**src/rtl/encrypter_multi_if.sv**
```systemverilog
// Handshake bundle for encrypter_multi: plaintext in, tagged ciphertext out,
// plus mode / reseed controls and the accepted-word counter.
interface encrypter_multi_if #(
  parameter int DATA_W = 60,
  parameter int KEY_W  = 16
);
  logic [2:0]              mode;
  logic                    seed_load;
  logic [KEY_W-1:0]        seed_val;
  logic                    in_valid;
  logic                    in_ready;
  logic [DATA_W-1:0]       in_data;
  logic                    out_valid;
  logic                    out_ready;
  logic [DATA_W+KEY_W+1:0] out_data;
  logic [15:0]             word_cnt;

  modport master (
    output mode, seed_load, seed_val, in_valid, in_data, out_ready,
    input  in_ready, out_valid, out_data, word_cnt
  );

  modport slave (
    input  mode, seed_load, seed_val, in_valid, in_data, out_ready,
    output in_ready, out_valid, out_data, word_cnt
  );
endinterface

```
**src/rtl/encrypter_multi.sv**
```systemverilog
// One-stage handshaked encrypter: per-word key from a reseedable Galois LFSR,
// one of four ciphers, registered output tagged {func_id, key, cipher}.
module encrypter_multi #(
  parameter int               DATA_W    = 60,
  parameter int               KEY_W     = 16,
  parameter logic [KEY_W-1:0] LFSR_TAPS = 16'hB400,
  parameter logic [KEY_W-1:0] SEED      = 16'hACE1
) (
  input  logic              Clk,
  input  logic              Rst,
  encrypter_multi_if.slave  bus
);

  localparam int OUT_W = DATA_W + KEY_W + 2;
  localparam int REP   = (DATA_W + KEY_W - 1) / KEY_W;

  logic                 r_out_valid;
  logic [OUT_W-1:0]     r_out_data;
  logic [KEY_W-1:0]     r_lfsr;
  logic [15:0]          r_word_cnt;

  logic                 w_in_ready;
  logic                 w_accept;
  logic [REP*KEY_W-1:0] w_rep;
  logic [DATA_W-1:0]    w_ks;
  logic [1:0]           w_func;
  logic [31:0]          w_rot_amt;
  logic [2*DATA_W-1:0]  w_dd;
  logic [DATA_W-1:0]    w_rot;
  logic [DATA_W-1:0]    w_rev;
  logic [DATA_W-1:0]    w_cipher;
  logic [KEY_W-1:0]     w_lfsr_adv;
  logic [KEY_W-1:0]     w_lfsr_next;
  logic [KEY_W-1:0]     w_seed_new;

  assign w_in_ready = !r_out_valid || bus.out_ready;
  assign w_accept   = bus.in_valid && w_in_ready;

  // Keystream: key repeated from the LSB, top copy truncated.
  assign w_rep = {REP{r_lfsr}};
  assign w_ks  = w_rep[DATA_W-1:0];

  assign w_func = bus.mode[2] ? r_lfsr[KEY_W-1:KEY_W-2] : bus.mode[1:0];

  // Rotate-left via a doubled word; upper half is the rotated value.
  assign w_rot_amt = 32'(r_lfsr) % 32'(DATA_W);
  assign w_dd      = {bus.in_data, bus.in_data} << w_rot_amt;
  assign w_rot     = w_dd[2*DATA_W-1:DATA_W];

  genvar gi;
  generate
    for (gi = 0; gi < DATA_W; gi++) begin : g_rev
      assign w_rev[gi] = bus.in_data[DATA_W-1-gi];
    end
  endgenerate

  always_comb begin
    w_cipher = '0;
    case (w_func)
      2'd0:    w_cipher = bus.in_data ^ w_ks;
      2'd1:    w_cipher = w_rot ^ w_ks;
      2'd2:    w_cipher = bus.in_data + w_ks;
      default: w_cipher = w_rev ^ w_ks;
    endcase
  end

  // Zero guard keeps the LFSR out of its lock-up state for any tap choice.
  assign w_lfsr_adv  = (r_lfsr >> 1) ^ (r_lfsr[0] ? LFSR_TAPS : '0);
  assign w_lfsr_next = (w_lfsr_adv == '0) ? SEED : w_lfsr_adv;
  assign w_seed_new  = (bus.seed_val == '0) ? SEED : bus.seed_val;

  always_ff @(posedge Clk) begin
    if (Rst) begin
      r_out_valid <= 1'b0;
      r_out_data  <= '0;
      r_lfsr      <= SEED;
      r_word_cnt  <= '0;
    end else begin
      if (w_accept) begin
        r_out_data  <= {w_func, r_lfsr, w_cipher};
        r_out_valid <= 1'b1;
        r_word_cnt  <= r_word_cnt + 16'd1;
      end else if (r_out_valid && bus.out_ready) begin
        r_out_valid <= 1'b0;
      end

      if (bus.seed_load) begin
        r_lfsr <= w_seed_new;
      end else if (w_accept) begin
        r_lfsr <= w_lfsr_next;
      end
    end
  end

  assign bus.in_ready  = w_in_ready;
  assign bus.out_valid = r_out_valid;
  assign bus.out_data  = r_out_data;
  assign bus.word_cnt  = r_word_cnt;

endmodule
```
**src/flat_wrapper.sv**
```systemverilog
// flat-port wrapper written by rule: the top's interface ports become plain ports
module encrypter_multi_flat 
#(
  parameter int               DATA_W    = 60,
  parameter int               KEY_W     = 16,
  parameter logic [KEY_W-1:0] LFSR_TAPS = 16'hB400,
  parameter logic [KEY_W-1:0] SEED      = 16'hACE1
)
  (Clk, Rst, bus_mode, bus_seed_load, bus_seed_val, bus_in_valid, bus_in_data, bus_out_ready, bus_in_ready, bus_out_valid, bus_out_data, bus_word_cnt);
  encrypter_multi_if #(.DATA_W(DATA_W), .KEY_W(KEY_W)) bus_i ();
  input  logic Clk;
  input  logic Rst;
  input wire logic [$bits(bus_i.mode)-1:0] bus_mode;
  input wire logic [$bits(bus_i.seed_load)-1:0] bus_seed_load;
  input wire logic [$bits(bus_i.seed_val)-1:0] bus_seed_val;
  input wire logic [$bits(bus_i.in_valid)-1:0] bus_in_valid;
  input wire logic [$bits(bus_i.in_data)-1:0] bus_in_data;
  input wire logic [$bits(bus_i.out_ready)-1:0] bus_out_ready;
  output wire logic [$bits(bus_i.in_ready)-1:0] bus_in_ready;
  output wire logic [$bits(bus_i.out_valid)-1:0] bus_out_valid;
  output wire logic [$bits(bus_i.out_data)-1:0] bus_out_data;
  output wire logic [$bits(bus_i.word_cnt)-1:0] bus_word_cnt;
  assign bus_i.mode = bus_mode;
  assign bus_i.seed_load = bus_seed_load;
  assign bus_i.seed_val = bus_seed_val;
  assign bus_i.in_valid = bus_in_valid;
  assign bus_i.in_data = bus_in_data;
  assign bus_i.out_ready = bus_out_ready;
  assign bus_in_ready = bus_i.in_ready;
  assign bus_out_valid = bus_i.out_valid;
  assign bus_out_data = bus_i.out_data;
  assign bus_word_cnt = bus_i.word_cnt;
  encrypter_multi #(.DATA_W(DATA_W), .KEY_W(KEY_W), .LFSR_TAPS(LFSR_TAPS), .SEED(SEED)) u_core (.Clk(Clk), .Rst(Rst), .bus(bus_i));
endmodule
```
**config.mk**
```make
export PLATFORM = asap7
export DESIGN_NAME = encrypter_multi_flat
export DESIGN_NICKNAME = d
export VERILOG_FILES = /design/src/rtl/encrypter_multi_if.sv /design/src/rtl/encrypter_multi.sv /design/src/flat_wrapper.sv
export SDC_FILE = /design/constraint.sdc
export NUM_CORES = 1
export LEC_CHECK = 0
export ABC_CLOCK_PERIOD_IN_PS = 1009
export BUFFER_PORTS_ARGS = -buffer_cell BUFx2_ASAP7_75t_R
export CAP_MARGIN = 0
export CORE_ASPECT_RATIO = 0.8
export CORE_MARGIN = 0.5
export CORE_UTILIZATION = 50
export CORNER = BC
export CTS_CLUSTER_SIZE = 12
export DETAILED_ROUTE_END_ITERATION = 16
export PLACE_DENSITY_LB_ADDON = 0.3
export SYNTH_ARGS = -nofsm -noshare
export SYNTH_HDL_FRONTEND = slang
export SYNTH_SLANG_ARGS = --single-unit
```
**constraint.sdc**
```tcl
# times in ps, capacitances in fF
create_clock -name Clk -period 1009 [get_ports Clk]
set_clock_uncertainty 10 [all_clocks]
set_input_delay 302.7 -clock Clk [delete_from_list [all_inputs] [get_ports Clk]]
set_output_delay 302.7 -clock Clk [all_outputs]
set_load 3 [all_outputs]
```
Yosys cells after proc, flatten, opt, wreduce, memory -nomap -nowiden
Index checks and enable logic that the tools add are counted.
Storage, ports and cells
  flip-flop bits (word level): 111
  input bits: 84
Operators by class
  add/sub/neg operators: 2
  div/mod/pow operators: 1
  eq/ne operators: 2
  shift operators: 1
  mux-type cells: 9
  bitwise operators: 4
  reduce and logical (&&, ||, !) cells: 9
Operator list (number)
  $pmux W60 S3: 1
  $xor A60 B60 Y60: 3
  $shl A120 B32 Y120: 1
  $mux W16: 5
  $add A60 B60 Y60: 1
  $logic_not A16 Y1: 2
  $mod A16 B6 Y32 const B: 1
  $add A16 B1 Y16 const B: 1
  $xor A15 B16 Y16: 1
  $reduce_bool A2 Y1: 2
  $eq A2 B1 Y1 const B: 1
  $eq A2 B2 Y1 const B: 1
  $logic_and A1 B1 Y1: 2
  $logic_not A2 Y1: 1
  $mux W1: 2
  $mux W2: 1
  $logic_not A1 Y1: 1
  $logic_or A1 B1 Y1: 1

Logic depth before layout (Yosys ltp)
Gate-level depths: netlist of run 1.
  depth after elaboration: 6
  depth in mapped cells: 31
  gate-level depth less buffers: 28

Worst setup path after synthesis of run 1
OpenSTA, ideal clock, no wires.
  kind: input port to flip-flop
  start: in bus_in_data[0]
  end: reg u_core.r_out_data[59], in the netlist u_core.bus.out_data[59]
  library setup time: 15.2 ps
  arrival: 813.8 ps
  data required time: 983.8 ps
  path slack: 170.0 ps
  stages: 27
  path buffers: 0
  cells stage by stage: AND2x2 FAx1 INVx1 FAx1 INVx1 MAJx2 MAJx2 AO221x1 AOI22x1 OAI21x1 AO21x1 AO32x1 AO21x1 AOI21x1 OAI21x1 AO32x1 AO21x1 AO21x1 AND5x1 OR2x2 AND4x1 OR3x1 AO32x1 MAJx2 XNOR2x2 AND2x2 OA31x2
On the way
  word-level cells in the longest chain between the ends: 3
Ends and longest elaborated chain
  start, declared: line flat_wrapper.sv:17  | input wire logic [$bits(bus_i.in_data)-1:0] bus_in_data;
  branches (longest 2 deep; another with $add A60 B60 Y60)
  $pmux W60 S3 (*): line encrypter_multi.sv:59  | case (w_func)
  end signal, assigned: line encrypter_multi.sv:80  | r_out_data <= {w_func, r_lfsr, w_cipher};
  end, declared: line encrypter_multi.sv:18  | logic [OUT_W-1:0] r_out_data;
Mark *: on every way between the ends.
A chain may end at the register's enable or synchronous reset.

Worst setup path after layout of run 1
  start: reg u_core.r_lfsr[11]
  end: reg u_core.r_out_data[27], in the netlist u_core.bus.out_data[27]
On the way
  word-level cells in the longest chain between the ends: 4
Ends and longest elaborated chain
  start, declared: line encrypter_multi.sv:19  | logic [KEY_W-1:0] r_lfsr;
  start signal, assigned: line encrypter_multi.sv:88  | r_lfsr <= w_seed_new;
  start signal, assigned: line encrypter_multi.sv:90  | r_lfsr <= w_lfsr_next;
  $mod A16 B6 Y32: line encrypter_multi.sv:46  | assign w_rot_amt = 32'(r_lfsr) % 32'(DATA_W);
  $shl A120 B32 Y120: line encrypter_multi.sv:47  | assign w_dd = {bus.in_data, bus.in_data} << w_rot_amt;
  $xor A60 B60 Y60: line encrypter_multi.sv:61  | 2'd1: w_cipher = w_rot ^ w_ks;
  $pmux W60 S3 (*): line encrypter_multi.sv:59
Mark *: on every way between the ends. The rest lies on a longest branch, timed or not.

==> results by group, run 1 <==
Route
  • DR pass1 iterations: 5
  • Via-to-Cell Ratio: 10.3
  • Total number of vias: 30500
  • Drt drc: 0
  • Final WL: around 11000 µm
  • Routed len/inst: 3.72 µm
  • Post-route ant nets: 0
  • Initial DRC Count: 1233

GRT
  • M4 Track Usage GR: 11.6%
  • M3 Resource Use GR: about 35%
  • Overall routing resource usage: 19.0%
  • First-pass GRT wire length: 15500 µm
  • Gr busiest metal: M2
  • Global routing usage on M2: 42.3%
  • Largest net degree at the start of global routing: 80
  • GRT overflow: 0
  • Vias in the first global route: 25000

Worst setup path
  • Arrival time worst endpoint: ~960 ps
  • Critical path type: reg2reg
  • Critical path's top delay family: compound AO/OA/AOI/OAI gates
  • Reg2Reg Depth: 24
  • FF-to-FF setup slack: between 80 and 90 ps
  • Crit. path cell count: 24
  • Max stage delay on crit path: 71 ps
  • Worst r2r src: u_core.r_lfsr[11]$_SDFFE_PP1P_
  • Crit-path cells: INVx2 > OR3x1 > AO21x1 > AO31x2 > NAND3x1 > AND4x1 > AO221x2 > AO21x1 > OR5x1 > AND5x1 > OAI21x1 > OAI21x1 > AOI221x1 > AO22x2 > OA211x2 > OR4x1 > NAND2x2 > BUFx6f > NOR3x1 > AOI211x1 > OA31x2 > XNOR2x2 > AO21x1 > OA211x2
  • Setup crit end kind: flop
  • Buf/Inv on CP: 2
  • Worst reg2reg endpoint: u_core.bus.out_data[27]$_SDFFE_PP0P_
  • Most frequent CP cell: AO21x1
  • Crit Path Max Fanout: 39
  • Critical path's slowest cell: NAND2x2
  • CP Data Required Time: 1045 ps
  • Worst Setup SP: u_core.r_lfsr[11]$_SDFFE_PP1P_
  • Startpoint types: flop
  • Worst setup path endpoint: u_core.bus.out_data[27]$_SDFFE_PP0P_

Yosys
  • Mapped Area: 311 µm²
  • Post-synth ARST share: 0%
  • Synth top area cells: DFFHQNx1 (10%), AO21x1 (7.1%), XNOR2x2 (6.7%)
  • Mapped Cells: 2838
  • Post-synthesis sequential area ratio: 10.4%
  • Yosys cell types: 49
  • Ys Warns: 1
  • Synth top cells by count: BUFx2 (281), AO21x1 (252), AND2x2 (218)
  • Yosys top cell by area: DFFHQNx1
  • Syn avg cell area: 0.110 µm²
  • Post-synth top flop: DFFHQNx1
  • Top cell type's share of synthesized area: 10.4%
  • Post-synthesis register bit count: 111
  • Syn_nets: slightly below 3000
  • Top-count cell post-synth: BUFx2

Placement
  • Port Buf Inserts: ~180
  • RePlAce Congestion: 0.673
  • Placed Cells: 2951
  • Dpl hpwl: just over 8000 µm

Clocking
  • Root Driver: BUFx8
  • CTS tree: built
  • Clock Latency Late Sink: 47 ps
  • Worst-path clk slew: about 17 ps
  • H-tree levels: 3
  • CTS buffer count: 9
  • Post-CTS resize count: 0
  • Post-CTS Hold Buffers: 0
  • Clock sink total: 111
  • CTS Buffer Depth: 2
  • Post-CTS Setup Bufs: 0

Pwr
  • Sw power: between 1000 and 1500 µW
  • Clk pwr share: 5.8%
  • P_int: 1130 µW
  • Gate power share: 85.9%
  • PwrDens: 7760 mW/mm²
  • Sw Ratio: 53.4%
  • Worst VDD drop: about 0.0037 V
  • Sequential share of power: around 8.4%
  • Pleak: 0.201 µW

Timing
  • Setup TNS: 0 ps
  • RSZ-0062 raised after global routing: no
  • Worst-Margin Slew: 209 ps
  • Count of final setup violators: 0
  • Tmin final: 927 ps
  • Peak Freq: 1080 MHz
  • Hold Vio Cnt, Final: 0
  • Pins Over Slew Limit: 0
  • Slew margin rel.: 34.8%
  • Final worst path period share: 91.8%

Flow run
  • Max-Cap Viols: 0

Floorplan
  • CORE AREA: 616 µm²
  • Die height: ~23 µm
  • Row Count: 82
  • Die width: 28.9 µm
  • Die area: 674 µm²
  • Ports: 180
  • Starting Density: around 51%

Finish
  • Post-route insts no fill: around 3000
  • Layout area overhead: 0.796%
  • Layout Nets: 2842
  • Share of layout cells above drive strength 1: 36.5%
  • N_diodes: 0

Outcome
  • Status: completed

Min path
  • Hold/Removal Path Class: reg2reg
## routing by layer
metal	wire length [µm]	part of all wire (%)	up-vias
M4	2450	22	496
M2	3250	29	15900
M7	0	0	-
M6	42	0.38	0
M5	392	3.5	36
M3	4920	45	3779
M1	-	-	10200
## kinds of logic after synthesis
family | synth area share [%]
flip-flops | 10.4
AO/OA/AOI/OAI | 39.5
buffers and inverters | 10.7
adder cells (fa/ha/maj) | 1.99
XOR/XNOR | 7.79
AND/OR/NAND/NOR | 29.6
## power groups by stage
stage	registers [µW]	clock network, µW	logic [µW]
after floorplan	202	0	1840
after global placement	209	0	2020
after detailed placement	210	0	2030
after CTS	204	139	2030
after global routing	205	144	2120
final	204	140	2090
## flip-flops by register name, summed over array words and instances (netlist names)
signal and flops:
u_core.bus.out_data 78, u_core.bus.word_cnt 16, u_core.r_lfsr 16, u_core.bus.out_valid 1
## through the flow
step	total power (µW)	utilization [%]	cell area (µm²)	hold slack [ps]	worst slack, ps
2_1_floorplan	2040	-	311	29.0	170
3_3_place_gp	2220	50.5	311	30.6	108
3_5_place_dp	2240	50.5	311	30.4	100
4_1_cts	2380	51.0	314	31.3	108
5_1_grt	2470	51.0	314	32.5	65.1
6_report	2440	51.0	314	31.5	82.5
## cells in the final DEF, fill, tap and decap left out, types with 96 or more instances in the layout
| cell type | synthesis | routed |
|---|---|---|
| AND2x2 | 218 | 218 |
| AND3x1 | 157 | 157 |
| AND4x1 | 100 | 100 |
| AO21x1 | 252 | 252 |
| BUFx2 | 281 | 180 |
| DFFHQNx1 | 111 | 108 |
| INVx1 | 200 | 198 |
| NAND2x1 | 205 | 204 |
| OA211x2 | 96 | 96 |
| OA21x2 | 147 | 147 |
| OR3x1 | 109 | 109 |
| XNOR2x2 | 130 | 130 |
## area by class of cell
type	count	area [µm²]
Fill cell	3241	302
Multi-Input combinational cell	2206	246
Sequential cell	111	32.4
Timing Repair Buffer	227	17.7
Inverter	201	8.84
Tap cell	206	6.01
Clock buffer	12	2.52
Clock inverter	4	0.685
## how the worst min path moves through the flow
| stage | startpoint | to | depth (start not counted) |
|---|---|---|---|
| after global placement | u_core.bus.out_data[18]$_SDFFE_PP0P_ | u_core.bus.out_data[18]$_SDFFE_PP0P_ | 1 |
| after global routing | u_core.bus.out_data[18]$_SDFFE_PP0P_ | u_core.bus.out_data[18]$_SDFFE_PP0P_ | 1 |
| after floorplan | u_core.bus.out_data[18]$_SDFFE_PP0P_ | u_core.bus.out_data[18]$_SDFFE_PP0P_ | 1 |
| after detailed placement | u_core.bus.out_data[63]$_SDFFE_PP0P_ | u_core.bus.out_data[63]$_SDFFE_PP0P_ | 1 |
| after CTS | u_core.bus.out_data[63]$_SDFFE_PP0P_ | u_core.bus.out_data[63]$_SDFFE_PP0P_ | 1 |
| final | u_core.bus.out_data[63]$_SDFFE_PP0P_ | u_core.bus.out_data[63]$_SDFFE_PP0P_ | 1 |
(Power assumes the default switching activity.)
==> run 2: changes to the inputs <==
--- a/config.mk
+++ b/config.mk
@@ -12,8 +12,10 @@
 export CORE_MARGIN = 0.5
 export CORE_UTILIZATION = 50
 export CORNER = BC
+export CTS_BUF_LIST = BUFx4_ASAP7_75t_R
 export CTS_CLUSTER_SIZE = 12
 export DETAILED_ROUTE_END_ITERATION = 16
+export GPL_ROUTABILITY_DRIVEN = 1
 export PLACE_DENSITY_LB_ADDON = 0.3
 export SYNTH_ARGS = -nofsm -noshare
 export SYNTH_HDL_FRONTEND = slang
==> results by group, run 2 (synthesis gave the netlist of run 1 again) <==
Outcome
  • Status: completed

Worst setup path
  • Crit Path Max Fanout: 39
  • Setup crit end kind: flop
  • Worst Setup SP: u_core.r_lfsr[11]$_SDFFE_PP1P_
  • Worst r2r src: u_core.r_lfsr[11]$_SDFFE_PP1P_
  • Arrival time worst endpoint: 969 ps
  • CP Data Required Time: 1055 ps
  • Startpoint types: flop
  • Critical path type: reg2reg

Floorplan
  • Row Count: a little over 80
  • Die height: 23.3 µm
  • Die area: 674 µm²
  • Starting Density: 50.6%
  • Die width: slightly below 30 µm
  • Ports: 180
  • CORE AREA: 616 µm²

Timing
  • Tmin final: 924 ps
  • Count of final setup violators: 0
  • Peak Freq: 1080 MHz
  • Pins Over Slew Limit: 0
  • Hold Vio Cnt, Final: 0
  • Final worst path period share: about nine tenths
  • RSZ-0062 raised after global routing: no
  • Worst hold slack: 32.2 ps
  • Slew margin rel.: 37.7%
  • Worst-Margin Slew: between 150 and 200 ps
  • Setup TNS: 0 ps

Clocking
  • H-tree levels: 3
  • Worst-path clk slew: 26 ps
  • CTS tree: built
  • CTS buffer count: 9
  • Post-CTS Setup Bufs: 0
  • Clock sink total: around 110
  • CTS Buffer Depth: 2
  • Post-CTS Hold Buffers: 0
  • Post-CTS resize count: 0
  • Root Driver: BUFx4
  • Clock Latency Late Sink: 55 ps

Placement
  • RePlAce Congestion: 0.673
  • Placed Cells: between 2000 and 3000
  • Dpl hpwl: about 8300 µm
  • Port Buf Inserts: 179

Route
  • Total number of vias: 30400
  • Drt drc: 0
  • Routed len/inst: 3.72 µm
  • Final WL: 11000 µm
  • Initial DRC Count: 1146
  • DR pass1 iterations: 6
  • Via-to-Cell Ratio: 10.2
  • Post-route ant nets: 0

Finish
  • Final Core Density: 50.8%
  • Post-route insts no fill: a little under 3000
  • Commonest cells after routing, fill and taps aside: AO21x1 (252), AND2x2 (218), NAND2x1 (204)
  • Number of flip-flops in the largest register: between 70 and 80
  • Layout area overhead: 0.370%
  • Layout Nets: around 2800
  • N_diodes: 0
  • Share of layout cells above drive strength 1: a little over a third
  • Leading cell type in the layout, fill and taps excluded: AO21x1

Min path
  • Hold/Removal Path Class: reg2reg
  • Hold_sp: u_core.bus.out_data[70]$_SDFFE_PP0P_

GRT
  • GRT overflow: 0
  • M3 Resource Use GR: 35.5%
  • Vias in the first global route: 25000
  • First-pass GRT wire length: 15500 µm
  • Gr busiest metal: M2
  • Overall routing resource usage: 19.0%
  • Largest net degree at the start of global routing: 80
  • M4 Track Usage GR: 11.6%
  • Global routing usage on M2: 42.3%

Flow run
  • Max-Cap Viols: 0

Pwr
  • Pleak: 0.199 µW
  • Worst VDD drop: 0.00368 V
  • PwrDens: 7650 mW/mm²
run 2: layer usage:
metal | wire (µm) | part of all wire, %
M7 | 0 | 0
M5 | 386 | 3.5
M2 | 3280 | 30
M4 | 2420 | 22
M6 | 29 | 0.26
M3 | 4930 | 45
run 2: through the flow:
| step | instance area (µm²) | setup WS, ps | power, µW |
|---|---|---|---|
| 2_1_floorplan | 311 | 170 | 2040 |
| 3_3_place_gp | 311 | 108 | 2220 |
| 3_5_place_dp | 311 | 100 | 2240 |
| 4_1_cts | 313 | 106 | 2330 |
| 5_1_grt | 313 | 64.1 | 2430 |
| 6_report | 313 | 85.5 | 2390 |
run 2: power breakdown:
| group | internal, µW | switching (µW) |
|---|---|---|
| Sequential | 189 | 14.8 |
| Clock | 29.3 | 66.3 |
| Combinational | 872 | 1220 |
run 2: final timing paths:
check	end	slack [ps]	cells after the start
setup / recovery	u_core.bus.out_data[27]$_SDFFE_PP0P_	85	24
hold / removal	u_core.bus.out_data[70]$_SDFFE_PP0P_	32	1
setup reg to reg	u_core.bus.out_data[27]$_SDFFE_PP0P_	85	24
hold reg to reg	u_core.bus.out_data[70]$_SDFFE_PP0P_	32	1
run 2: critical path: stages, from the launching register on:
cell and delay (ps):
DFFHQNx1 68, INVx2 42, OR3x1 30, AO21x1 24, AO31x2 20, NAND3x1 38, AND4x1 49, AO221x2 38
AO21x1 20, OR5x1 22, AND5x1 38, OAI21x1 21, OAI21x1 34, AOI221x1 56, AO22x2 59, OA211x2 50
OR4x1 50, NAND2x2 70, BUFx6f 35, NOR3x1 14, AOI211x1 14, OA31x2 26, XNOR2x2 25, AO21x1 14
OA211x2 25
run 2: area by class of cell:
class / count / area (µm²)
inverters: 201 / 8.84
repair buffers: 227 / 17.7
flip-flops and latches: 111 / 32.4
fillers: 3242 / 303
clock buffers: 10 / 1.02
well taps: 206 / 6.01
clock inverters: 6 / 0.860
multi-input cells: 2206 / 246
==> run 3: changes to the inputs <==
--- a/config.mk
+++ b/config.mk
@@ -8,9 +8,11 @@
 export ABC_CLOCK_PERIOD_IN_PS = 1009
 export BUFFER_PORTS_ARGS = -buffer_cell BUFx2_ASAP7_75t_R
 export CAP_MARGIN = 0
+export CELL_PAD_IN_SITES_DETAIL_PLACEMENT = 2
+export CELL_PAD_IN_SITES_GLOBAL_PLACEMENT = 2
 export CORE_ASPECT_RATIO = 0.8
 export CORE_MARGIN = 0.5
-export CORE_UTILIZATION = 50
+export CORE_UTILIZATION = 40
 export CORNER = BC
 export CTS_BUF_LIST = BUFx4_ASAP7_75t_R
 export CTS_CLUSTER_SIZE = 12
==> results by group, run 3 (synthesis gave the netlist of run 1 again) <==
Outcome
  • Status: complete, but fails checks
  • Failing checks: max-slew violations

Clocking
  • CTS Buffer Depth: 2
  • Post-CTS Setup Bufs: 0
  • Worst-path clk slew: 29 ps
  • Post-CTS Hold Buffers: 0
  • CTS buffer count: 9
  • H-tree levels: 3
  • CTS tree: built
  • Clock Latency Late Sink: 59 ps
  • Root Driver: BUFx4
  • Post-CTS resize count: 0
  • Clock sink total: 111

Finish
  • Number of flip-flops in the largest register: 78
  • Fillers: 5079
  • Commonest cells after routing, fill and taps aside: AO21x1 (252), AND2x2 (218), NAND2x1 (204)
  • Leading cell type in the layout, fill and taps excluded: AO21x1
  • Seq. cell area: 32.4 µm²
  • Layout area overhead: 0.950%
  • Area of the multi-input gates: 246 µm²
  • Layout Nets: about 2800
  • Share of layout cells above drive strength 1: 36.7%
  • N_diodes: 0

GRT
  • Overall routing resource usage: around 18%
  • Vias in the first global route: approximately 26000
  • Largest net degree at the start of global routing: ~130
  • GRT overflow: 0
  • First-pass GRT wire length: 17800 µm

Worst setup path
  • Worst r2r src: u_core.r_lfsr[11]$_SDFFE_PP1P_
  • Startpoint types: flop
  • Buf/Inv on CP: 3
  • Critical path type: reg2reg
  • Critical path's top delay family: compound AO/OA/AOI/OAI gates
  • Arrival time worst endpoint: 1030 ps
  • Reg2Reg Depth: 26
  • Critical path's slowest cell: AO211x2
  • FF-to-FF setup slack: 28 ps
  • Crit Path Max Fanout: 127
  • Setup crit end kind: flop
  • Max stage delay on crit path: between 70 and 80 ps
  • Worst reg2reg endpoint: u_core.bus.out_data[1]$_SDFFE_PP0P_
  • CP Data Required Time: 1057 ps

Route
  • Via-to-Cell Ratio: between 10 and 15
  • DR WL M3: 5980 µm
  • DR pass1 iterations: 6
  • Post-route ant nets: 0
  • Routed len/inst: between 4 and 5 µm
  • Initial DRC Count: roughly 840
  • Drt drc: 0
  • M4 WL post-DR: roughly 1900 µm
  • Total number of vias: 30500
  • WL M2: about 4600 µm
  • Final WL: 12800 µm

Floorplan
  • CORE AREA: between 700 and 800 µm²
  • Die width: roughly 32 µm
  • Die height: 26.0 µm
  • Die area: approximately 840 µm²
  • Row Count: 92
  • Ports: 180
  • Starting Density: about two fifths

Placement
  • Dpl hpwl: slightly below 10000 µm
  • Port Buf Inserts: 179
  • RePlAce Congestion: 0.661

Flow run
  • Max-Cap Viols: 0

Timing
  • Tmin final: 981 ps
  • Setup TNS: 0 ps
  • RSZ-0062 raised after global routing: no
  • Pins Over Slew Limit: 78
  • Count of final setup violators: 0
  • Final worst path period share: 97.2%
  • Worst-Margin Slew: 377 ps
  • Hold Vio Cnt, Final: 0
  • Peak Freq: 1020 MHz
  • Slew margin rel.: -17.9%

Pwr
  • Post-layout power: 2470 µW
  • PwrDens: approximately 7800 mW/mm²
  • Worst VDD drop: 0.00371 V
  • Pleak: approximately 0.2 µW

Min path
  • Hold/Removal Path Class: reg2reg
  • Hold path cells: 1
  • WHS Endpoint: u_core.bus.out_data[25]$_SDFFE_PP0P_
  • Hold_sp: u_core.bus.out_data[25]$_SDFFE_PP0P_
[run 3: cell type report]
type	instances	share of cell area, %
Sequential cell	111	10.3
Multi-Input combinational cell	2206	78.2
Inverter	201	2.82
Clock buffer	9	0.292
Tap cell	231	2.14
Timing Repair Buffer	232	5.79
Clock inverter	7	0.487
[run 3: worst reg2reg max path, stage delays in order (launching register included)]
cell	delay, ps
DFFHQNx1	73
BUFx3	40
AO221x1	29
AND3x1	14
OA31x2	21
AO31x2	20
NAND3x1	40
AND4x1	52
AO221x2	38
AO21x1	21
OR5x1	23
AND5x1	37
OAI21x1	20
OAI21x1	35
AOI221x1	28
BUFx6f	27
AOI22x1	38
BUFx6f	32
AO211x2	186
AND2x2	36
AOI211x1	27
AND2x2	24
OA31x2	18
AO222x2	32
XNOR2x1	16
OA211x2	30
AO21x1	17
[run 3: power breakdown]
group / internal [µW] / leakage, µW / switching (µW) / total [µW]
sequential: 189 / 0.0178 / 15.2 / 204
combinational: 885 / 0.181 / 1270 / 2160
clock: 30.7 / 0.00153 / 75.8 / 106
total: 1100 / 0.200 / 1360 / 2470
[run 3: how the worst max path moves through the flow]
stage                                         from                              endpoint  slack [ps]  cells after the start
floorplan                           bus_in_data[0]  u_core.bus.out_data[59]$_SDFFE_PP0P_         170                     27
global placement                    bus_in_data[0]  u_core.bus.out_data[59]$_SDFFE_PP0P_          96                     28
detailed placement                  bus_in_data[0]  u_core.bus.out_data[59]$_SDFFE_PP0P_          87                     28
CTS                 u_core.r_lfsr[11]$_SDFFE_PP1P_  u_core.bus.out_data[30]$_SDFFE_PP0P_         104                     26
global route        u_core.r_lfsr[15]$_SDFFE_PP1P_   u_core.bus.out_data[1]$_SDFFE_PP0P_          53                     25
finish              u_core.r_lfsr[11]$_SDFFE_PP1P_   u_core.bus.out_data[1]$_SDFFE_PP0P_          28                     26
[run 3: per-stage QoR]
stage	std cells	instance area (µm²)	util, %	hold slack [ps]	setup slack [ps]
2_1_floorplan	2838	311	-	29.0	170
3_3_place_gp	2981	312	40.4	30.5	96.0
3_5_place_dp	2981	312	40.4	30.4	87.3
4_1_cts	2997	314	40.7	31.7	104
5_1_grt	2997	314	40.7	34.6	53.3
6_report	2997	314	40.7	32.0	27.8
[run 3: metal layers]
| layer | global-route usage (%) | vias to the layer above | part of all wire, % |
|---|---|---|---|
| M4 | 7.03 | 276 | 15 |
| M1 | - | 10300 | - |
| M5 | 2.10 | 8 | 2.0 |
| M2 | 42.0 | 17300 | 36 |
| M7 | 0 | - | 0 |
| M6 | 0.272 | 0 | 0.16 |
| M3 | 34.6 | 2574 | 47 |
